==> config.mk <==
export PLATFORM = ihp-sg13g2
export DESIGN_NAME = aiv_input_sync_filt
export DESIGN_NICKNAME = d
export VERILOG_FILES = /design/src/rtl/aiv_pkg.sv /design/src/rtl/aiv_glitch_filter.sv /design/src/rtl/aiv_input_sync_filt.sv
export SDC_FILE = /design/constraint.sdc
export NUM_CORES = 1
export LEC_CHECK = 0
export BUFFER_PORTS_ARGS = -buffer_cell sg13g2_buf_2
export CORE_AREA = 24 24 87 90
export CTS_CLUSTER_DIAMETER = 80
export DETAILED_ROUTE_END_ITERATION = 12
export DIE_AREA = 0 0 111 114
export GPL_TIMING_DRIVEN = 0
export PLACE_DENSITY = 0.72
export SETUP_SLACK_MARGIN = 0.15
export SLEW_MARGIN = 40
export SYNTH_ARGS = -nofsm -noshare
export SYNTH_HDL_FRONTEND = slang
export SYNTH_HIERARCHICAL = 1
export SYNTH_SLANG_ARGS = --single-unit
==> constraint.sdc <==
create_clock -name clk -period 2.3 [get_ports clk]
set_clock_uncertainty 0.15 [all_clocks]
set_input_delay 0.345 -clock clk [delete_from_list [all_inputs] [get_ports clk]]
set_output_delay 0.345 -clock clk [all_outputs]
set_load 0.02 [all_outputs]
==> src/rtl/aiv_pkg.sv <==
// aiv_pkg: shared constants for the AIV input path.
//   Channel bit positions on the {R,G,B,csync} bus, default bus width,
//   the idle level (csync high, colours low) and a counter-width helper
//   used by the glitch filter.
package aiv_pkg;

    localparam int unsigned AIV_CH_R     = 3;
    localparam int unsigned AIV_CH_G     = 2;
    localparam int unsigned AIV_CH_B     = 1;
    localparam int unsigned AIV_CH_CSYNC = 0;

    localparam int unsigned AIV_WIDTH = 4;

    localparam logic [AIV_WIDTH-1:0] AIV_IDLE = 4'b0001;

    typedef logic [AIV_WIDTH-1:0] aiv_bus_t;

    // Bits needed to count 0..len; never less than one bit.
    function automatic int unsigned filt_cnt_width(input int unsigned len);
        return (len < 1) ? 1 : $clog2(len + 1);
    endfunction

endpackage

==> src/rtl/aiv_glitch_filter.sv <==
// aiv_glitch_filter: single-channel glitch filter with edge strobes.
//   A new level on sync_in is accepted only after it has differed from
//   data_out for FILTER_LEN consecutive cycles; one cycle of agreement
//   restarts the count. bypass makes data_out follow sync_in directly.
// Ports:
//   clk      - system clock
//   reset_n  - asynchronous active-low reset
//   sync_in  - synchronised input level
//   bypass   - 1 = filter disabled (synchronous)
//   data_out - filtered level
//   rise     - 1-cycle strobe, registered with data_out going 0->1
//   fall     - 1-cycle strobe, registered with data_out going 1->0
module aiv_glitch_filter
    import aiv_pkg::*;
#(
    parameter int unsigned FILTER_LEN  = 3,
    parameter logic        RESET_VALUE = 1'b0
) (
    input  logic clk,
    input  logic reset_n,
    input  logic sync_in,
    input  logic bypass,
    output logic data_out,
    output logic rise,
    output logic fall
);

    localparam int unsigned      CNT_W    = filt_cnt_width(FILTER_LEN);
    localparam logic [CNT_W-1:0] CNT_LAST = CNT_W'(FILTER_LEN - 1);

    logic [CNT_W-1:0] cnt_q, cnt_d;
    logic             level_q, level_d;
    logic             rise_q, fall_q;

    always_comb begin
        cnt_d   = cnt_q;
        level_d = level_q;
        if (bypass) begin
            level_d = sync_in;
            cnt_d   = '0;
        end else if (sync_in == level_q) begin
            cnt_d = '0;
        end else if (cnt_q == CNT_LAST) begin
            level_d = sync_in;
            cnt_d   = '0;
        end else begin
            cnt_d = cnt_q + 1'b1;
        end
    end

    // Strobes are computed from the next level so they appear in the same
    // cycle as the new data_out value.
    always_ff @(posedge clk or negedge reset_n) begin
        if (!reset_n) begin
            cnt_q   <= '0;
            level_q <= RESET_VALUE;
            rise_q  <= 1'b0;
            fall_q  <= 1'b0;
        end else begin
            cnt_q   <= cnt_d;
            level_q <= level_d;
            rise_q  <= level_d & ~level_q;
            fall_q  <= ~level_d & level_q;
        end
    end

    assign data_out = level_q;
    assign rise     = rise_q;
    assign fall     = fall_q;

endmodule

==> src/rtl/aiv_input_sync_filt.sv <==
// aiv_input_sync_filt: synchroniser + glitch filter for the AIV inputs.
//   Each of WIDTH asynchronous inputs passes through a SYNC_STAGES-deep
//   flop chain, then a per-channel stability filter that also produces
//   registered rise/fall strobes.
// Ports:
//   clk           - system clock
//   reset_n       - asynchronous active-low reset
//   async_in      - raw asynchronous inputs, {R,G,B,csync} by default
//   filter_bypass - 1 = filter disabled (synchronous to clk)
//   sync_out      - last synchroniser stage
//   data_out      - filtered, synchronised level
//   rise / fall   - 1-cycle strobes on data_out transitions
module aiv_input_sync_filt
    import aiv_pkg::*;
#(
    parameter int unsigned      WIDTH       = AIV_WIDTH,
    parameter int unsigned      SYNC_STAGES = 2,
    parameter int unsigned      FILTER_LEN  = 3,
    parameter logic [WIDTH-1:0] RESET_VALUE = AIV_IDLE
) (
    input  logic             clk,
    input  logic             reset_n,
    input  logic [WIDTH-1:0] async_in,
    input  logic             filter_bypass,
    output logic [WIDTH-1:0] sync_out,
    output logic [WIDTH-1:0] data_out,
    output logic [WIDTH-1:0] rise,
    output logic [WIDTH-1:0] fall
);

    if (SYNC_STAGES < 2) begin : gen_bad_stages
        $error("aiv_input_sync_filt: SYNC_STAGES must be >= 2");
    end
    if (FILTER_LEN < 1) begin : gen_bad_filter
        $error("aiv_input_sync_filt: FILTER_LEN must be >= 1");
    end

    // chain_q[0] samples the pins; no logic between stages.
    logic [SYNC_STAGES-1:0][WIDTH-1:0] chain_q;

    always_ff @(posedge clk or negedge reset_n) begin
        if (!reset_n) begin
            chain_q <= {SYNC_STAGES{RESET_VALUE}};
        end else begin
            chain_q[0] <= async_in;
            for (int k = 1; k < SYNC_STAGES; k++) begin
                chain_q[k] <= chain_q[k-1];
            end
        end
    end

    assign sync_out = chain_q[SYNC_STAGES-1];

    for (genvar i = 0; i < WIDTH; i++) begin : gen_filt
        aiv_glitch_filter #(
            .FILTER_LEN  (FILTER_LEN),
            .RESET_VALUE (RESET_VALUE[i])
        ) u_filt (
            .clk      (clk),
            .reset_n  (reset_n),
            .sync_in  (sync_out[i]),
            .bypass   (filter_bypass),
            .data_out (data_out[i]),
            .rise     (rise[i]),
            .fall     (fall[i])
        );
    end

endmodule

# After elaboration in Yosys (flattened, before gate mapping)
# Cells that the tools add are included.
# totals
reg_bits	28
input_bits	7
out_inout_bits	16
elab_cells	70
# classes
addsub	4
eq_ne	8
n_mux	24
bitwise	16
# op_table
operator	count
two-way mux 2 bit	12
two-way mux 1 bit	12
adder 2 x 1 -> 2 bit, second input constant	4
AND 1 bit	8
equality test 2 bit, second input constant	4
inverter 1 bit	8
equality test 1 bit	4

# Longest topological paths before layout
# Gate-level depths: netlist of the first run.
# depth
depth_word	6
depth_mapped	4

# Cells and area by module
# Netlist of the first run, hierarchy kept.
# modules_own_cells
mod	instances	cells_per_inst	area_per_inst_um2	seq_area_each_um2
aiv_glitch_filter	4	16	364.7	244.9
aiv_input_sync_filt	1	14	435.5	391.9

# Least setup slack after synthesis of the first run
# Ideal clock, no wire load.
# synth_timing
path_type	input-to-reg
startpoint	input port filter_bypass
endpoint	register gen_filt[1].u_filt.level_q
setup_time_ns	0.124
t_arrival_ns	0.592
required_ns	2.026
path_slack_ns	1.435
cell_stages	2
n_path_buf	0
cell_sequence	a21oi_2 mux2_2
# synth_via
elab_chain_cells	1
# synth_rtl
item	line	rtl
start: declaration	aiv_input_sync_filt.sv:24	input logic filter_bypass,
two-way mux 1 bit	aiv_glitch_filter.sv:38	if (bypass) begin
end signal: assignment	aiv_glitch_filter.sv:61	level_q <= level_d;
end: declaration	aiv_glitch_filter.sv:32	logic level_q, level_d;
# No other way between the ends.

# Final worst setup path of the first run
# layout_timing
startpoint	register chain_q, in the netlist sync_out[3]
endpoint	output port sync_out[3]
# layout_rtl
item	line	rtl
start: declaration	aiv_input_sync_filt.sv:39	logic [SYNC_STAGES-1:0][WIDTH-1:0] chain_q;
start signal: assignment	aiv_input_sync_filt.sv:43	chain_q <= {SYNC_STAGES{RESET_VALUE}};
start signal: indexed assignment	aiv_input_sync_filt.sv:47	chain_q[k] <= chain_q[k-1];
end: declaration	aiv_input_sync_filt.sv:25	output logic [WIDTH-1:0] sync_out,
# No word-level cell between the ends.

==> flow_metrics.tcl, run 1 <==
set metrics [dict create \
    syn_avg_cell_area_um2 24.3 \
    peakVddDrop_v 0.00197 \
    p_leak_nw 111 \
    yosysWarnings 7 \
    cts_buffer_depth 2 \
    dp_cells 105 \
    dpl.hpwl_mm 1.98 \
    ys_ff_latch 28 \
    power_density_nw_per_um2 421 \
    dr_total_vias 576 \
    syn_area_um2 1890 \
    floorplan.die.width_um 111 \
    worst-r2r-cell-count 3 \
    cpPeakStageDelay_ns 0.25 \
    clk_pin_slew_ns 0.07 \
    drv_cap 0 \
    place_area_um2 2130 \
    crit_path_start_kind "flip-flop" \
    netlist_instances 78 \
    critPathBufInv 2 \
    fin_cells 110 \
    clock_sinks 28 \
    holdCritPathClass "flip-flop to flip-flop" \
    fin_area_um2 2180 \
    max_freq_mhz 885 \
    finalSetupViolCount 0 \
    pin_count 23 \
    drt_iter0_drc 28 \
    grt_pass1_wl_mm 4.23 \
    floorplan.rows 16 \
    wl_metal2_mm 1.45 \
    postCtsHoldBufs 0 \
    finalWirelength_mm 2.60 \
    synth.largest_area_cell "dfrbpq_1" \
    syn_nets 85 \
    overflow 0 \
    viasPerCell 5.24 \
    synth_top_area_share_pct 72.4 \
    io_buffer_count 22 \
    fin_util_pct 57.2 \
    wl_metal3_mm 1.15 \
    root_buffer "buf_2" \
    arrival_ns 0.63 \
    grt_pass1_vias 648 \
    cts_tree "done" \
    totalNegativeSetupSlack_ns 0 \
    drc 0 \
    slew_viol_final 0 \
    p_total_mw 0.917 \
    drtAntennaViolNets 0 \
    cts_resized 0 \
    cts_buffers 5 \
    die_y_um 114 \
    nWellTaps 0 \
    yosysUniqueCellTypes 11 \
    gp_congestion 0.496 \
    htreeDepth 2 \
    fillers 209 \
    grt_use_total_pct 3.21 \
    start_util_pct 49.8 \
    dr.pass1.iters 4 \
    area_delta_synth_final_pct 14.8 \
    status "finished clean" \
    antenna_cells 0 \
    cp_max_fo 5 \
    timing.slew.headroom_pct 90.7 \
    dieArea_um2 12700 \
    multiInputGateArea_um2 406 \
    rsz0062_at_grt "no" \
    cp_slowest_cell "dfrbpq_1" \
    clock_latency_ns 0.20 \
    design.core.area_um2 3800 \
    grt_antenna_before_repair 0 \
    end_kind "output port" \
    grt_max_degree 9 \
    hold_viol_final 0 \
    drive_above_1_share_pct 40.9 \
    cts_setup_buffers 0 \
    finalCriticalPeriod_ns 1.13 \
    path_depth 2 \
    worst-setup-path-type "flip-flop to output port" \
    synth_area_leaders "dfrbpq_1 72%, mux2_2 4.2%, and2_1 3.8%" \
    regArea_um2 1370 \
    fin_nets 119 \
    path_cells "buf_1, buf_2" \
    route.metal4.wl_um 0 \
    fin_crit_sh_pct 49.1 \
    wire_per_inst_um 23.6 \
    worst_pin_slew_ns 0.233 \
    synth_seq_area_share_pct 72.4 \
    whs_path_depth 0 \
    required_ns 1.80 \
    drv_fanout 0 \
    crit_family "flip-flops" \
]
[layout make-up]
type                    instances  share of cell area (%)
flip-flops and latches         28                    63.1
multi-input cells              32                    18.7
repair buffers                 27                    10.8
inverters                      14                    4.00
clock buffers                   5                    2.09
plain buffers                   4                    1.33
[registers in the layout (all words and copies together), names as in the netlist]
| name | count |
|---|---|
| gen_filt.u_filt/data_out | 4 |
| gen_filt.u_filt/rise | 4 |
| chain_q | 4 |
| gen_filt.u_filt/fall | 4 |
| gen_filt.u_filt/cnt_q | 8 |
| sync_out | 4 |
[metal layers]
layer / global-route usage [%] / up-vias / share of wire, %
Metal5: 0 / - / 0
Metal4: 0 / 0 / 0
Metal3: 5.03 / 0 / 44
Metal2: 8.25 / 241 / 56
Metal1: - / 335 / -
[Yosys cell counts]
library cell   n
and2_1         8
xor2_1         1
mux2_2         4
nor3_2         4
buf_1          4
xnor2_1        3
inv_2          6
dfrbpq_1      28
a21oi_2        4
inv_1          8
nor3_1         8
[worst reg2reg max path, stage delays in order (launching register included)]
cell	delay (ns)
dfrbpq_1	0.23
xnor2_1	0.13
nor3_2	0.10
and2_1	0.11
[metrics by stage]
stage,hold slack (ns),setup slack (ns)
2_1_floorplan,0.0336,1.43
3_3_place_gp,0.0352,1.25
3_5_place_dp,0.0342,1.24
4_1_cts,0.0557,1.15
5_1_grt,0.0313,1.09
6_report,0.0546,1.17
[path summary, 6_finish.rpt]
check,start,endpoint,slack (ns)
max,sync_out[3],sync_out[3],1.17
min,chain_q[0],sync_out[0],0.05
max reg2reg,gen_filt[2].u_filt/data_out,gen_filt[2].u_filt/cnt_q[1],1.47
min reg2reg,chain_q[0],sync_out[0],0.05
max in group asynchronous,reset_n,gen_filt[2].u_filt/cnt_q[0],1.47
min in group asynchronous,reset_n,gen_filt[0].u_filt/cnt_q[1],0.42
[layout by cell type, fill, tap and decap left out]
| master | n |
|---|---|
| buf_2 | 27 |
| nor3_2 | 4 |
| buf_1 | 9 |
| dfrbpq_1 | 28 |
| xor2_1 | 1 |
| inv_2 | 6 |
| a21oi_2 | 4 |
| inv_1 | 8 |
| nor3_1 | 8 |
| xnor2_1 | 3 |
| and2_1 | 8 |
| mux2_2 | 4 |
[power breakdown]
| group | total, mW | internal [mW] | switching (mW) |
|---|---|---|---|
| combinational | 0.0789 | 0.0364 | 0.0425 |
| sequential | 0.702 | 0.688 | 0.0146 |
| clock | 0.135 | 0.0438 | 0.0913 |
| total | 0.917 | 0.768 | 0.148 |
[cell families (layout without fill, tap and decap cells)]
family          Yosys count  after routing  share of synthesized area, %
simple gates             20             20                          11.1
mux                       4              4                          4.21
xor+xnor                  4              4                          3.07
flops                    28             28                          72.4
compound gates            4              4                          3.07
buf+inv                  18             50                          6.13
No activity file was read; power rests on OpenSTA's default activity.
==> inputs of run 2 (changes only) <==
--- a/config.mk
+++ b/config.mk
@@ -6,12 +6,12 @@
 export NUM_CORES = 1
 export LEC_CHECK = 0
 export BUFFER_PORTS_ARGS = -buffer_cell sg13g2_buf_2
-export CORE_AREA = 24 24 87 90
+export CORE_MARGIN = 24
+export CORE_UTILIZATION = 47
 export CTS_CLUSTER_DIAMETER = 80
 export DETAILED_ROUTE_END_ITERATION = 12
-export DIE_AREA = 0 0 111 114
 export GPL_TIMING_DRIVEN = 0
-export PLACE_DENSITY = 0.72
+export PLACE_DENSITY = 0.73
 export SETUP_SLACK_MARGIN = 0.15
 export SLEW_MARGIN = 40
 export SYNTH_ARGS = -nofsm -noshare
==> constraint.sdc (replaced) <==
create_clock -name clk -period 1 [get_ports clk]
set_clock_uncertainty 0.15 [all_clocks]
set_input_delay 0.15 -clock clk [delete_from_list [all_inputs] [get_ports clk]]
set_output_delay 0.15 -clock clk [all_outputs]
set_load 0.02 [all_outputs]
==> run 2 against run 1 <==
Against the previous run: wire length increased by 7.9%; non-clock buffer count grew 18; utilization rose by 10 points; sequential cell count unchanged; clock-buffer cell count did not move; clock power rose by 120%; combinational power rose to 3.5 times the previous value; register-to-register slack got worse by 1.3 ns; via count increased by 13%.
==> flow_metrics.tcl, run 2 (same netlist as run 1, synthesis figures left out) <==
set metrics [dict create \
    p_leak_nw 99.9 \
    fin_nets 137 \
    antenna_cells 0 \
    fillers 179 \
    drv_fanout 0 \
    io_buffer_count 22 \
    drive_above_1_share_pct 50.0 \
    grt_pass1_vias 678 \
    cpPeakStageDelay_ns 0.20 \
    power_density_nw_per_um2 856 \
    totalNegativeSetupSlack_ns 0 \
    fin_cells 128 \
    end_kind "output port" \
    worst-r2r-cell-count 4 \
    dr.pass1.iters 3 \
    drv_cap 0 \
    worst-setup-path-type "flip-flop to output port" \
    setup_slack_ns 0.132 \
    peakVddDrop_v 0.00637 \
    status "finished clean" \
    hold_viol_final 0 \
    mostFrequentLayoutCell "buf_2" \
    dr_total_vias 649 \
    htreeDepth 2 \
    place_area_um2 2130 \
    gp_congestion 0.493 \
    fin_util_pct 67.2 \
    cts_buffer_depth 2 \
    dp_slack_ns -0.149 \
    most-common-layout-cells "26 x buf_2, 21 x dfrbpq_1, 12 x buf_1" \
    wire_per_inst_um 21.9 \
    crit_path_start_kind "flip-flop" \
    holdCritPathClass "flip-flop to flip-flop" \
    finalWirelength_mm 2.80 \
    cp_max_fo 2 \
    clock_sinks 28 \
    viasPerCell 5.07 \
    design.core.area_um2 3830 \
    grt_use_total_pct 3.27 \
    floorplan.rows 16 \
    fin_crit_sh_pct 86.8 \
    start_util_pct 49.4 \
    drt_iter0_drc 47 \
    finalSetupViolCount 0 \
    worstSetupStartpoint "sync_out[0]" \
    cts_tree "done" \
    critPathCapture "sync_out[0]" \
    overflow 0 \
    multiInputGateArea_um2 406 \
    regToRegSetupSlack_ns 0.13 \
    cp_slowest_cell "dfrbpq_1" \
    nWellTaps 0 \
    die_y_um 111 \
    floorplan.die.width_um 111 \
    grt_antenna_before_repair 0 \
    arrival_ns 0.57 \
    grt_max_degree 9 \
    grt_pass1_wl_mm 4.26 \
    fin_hold_ws_ns 0.0566 \
    rsz0062_at_grt "yes" \
    timing.slew.headroom_pct 91.1 \
    pin_count 23 \
    max_freq_mhz 1150 \
    drc 0 \
    dp_cells 105 \
    area_delta_synth_final_pct 36.0 \
    largest-register "gen_filt.u_filt/cnt_q" \
    drtAntennaViolNets 0 \
    regArea_um2 1380 \
    path_cells "inv_2, buf_2, buf_8" \
    finalCriticalPeriod_ns 0.868 \
    required_ns 0.70 \
    slew_viol_final 0 \
    root_buffer "buf_2" \
    cts_buffers 5 \
    largest_register_ffs 8 \
    dieArea_um2 12400 \
    p_total_mw 2.21 \
    fin_area_um2 2580 \
    dpl.hpwl_mm 1.97 \
    clk_pin_slew_ns 0.07 \
    r2r_end "gen_filt[0].u_filt/cnt_q[0]" \
    worst_pin_slew_ns 0.223 \
    clock_latency_ns 0.20 \
    worstReg2RegStart "gen_filt[0].u_filt/data_out" \
]
run 2: changes by cell type in the layout (fill, tap and decap cells not counted):
cell	delta
dfrbpq_2	+7
inv_1	-1
buf_2	-1
dfrbpq_1	-7
buf_1	+3
inv_4	+1
dlygate4sd3_1	+4
buf_8	+11
buf_16	+1
run 2: layer usage:
layer / track usage (%) / up-vias / routed length, um
Metal2: 8.36 / 279 / 1620
Metal5: 0 / - / 0
Metal3: 5.09 / 2 / 1180
Metal1: - / 368 / -
Metal4: 0 / 0 / 3
run 2: cell type report:
| class | count | share of cell area [%] |
|---|---|---|
| inverters | 14 | 3.59 |
| multi-input cells | 32 | 15.8 |
| repair buffers | 45 | 23.2 |
| plain buffers | 4 | 1.97 |
| flip-flops and latches | 28 | 53.7 |
| clock buffers | 5 | 1.76 |
run 2: repair_timing:
item	CTS	global route
gates cloned	0	0
hold buffers	4	0
pin swaps	0	7
setup buffers	9	5
gates resized for setup	18	12
endpoints found under the setup margin	16	26
hold endpoints to repair	4	0
run 2: worst max-delay path, delay by kind of cell, from the launching register on:
kind | cells | cell delay (ns)
flip-flops | 1 | 0.20
buffers and inverters | 3 | 0.17
run 2: worst min path at each step:
stage	to	startpoint	cells past startpoint
floorplan	chain_q[1]	async_in[1]	0
global placement	sync_out[3]	chain_q[3]	0
detailed placement	sync_out[3]	chain_q[3]	0
CTS	sync_out[3]	chain_q[3]	0
global route	gen_filt[0].u_filt/fall	filter_bypass	3
finish	sync_out[3]	chain_q[3]	0
run 2: report_power, final:
group / internal, mW / switching [mW]
registers: 1.59 / 0.0317
clock network: 0.101 / 0.203
logic: 0.161 / 0.119
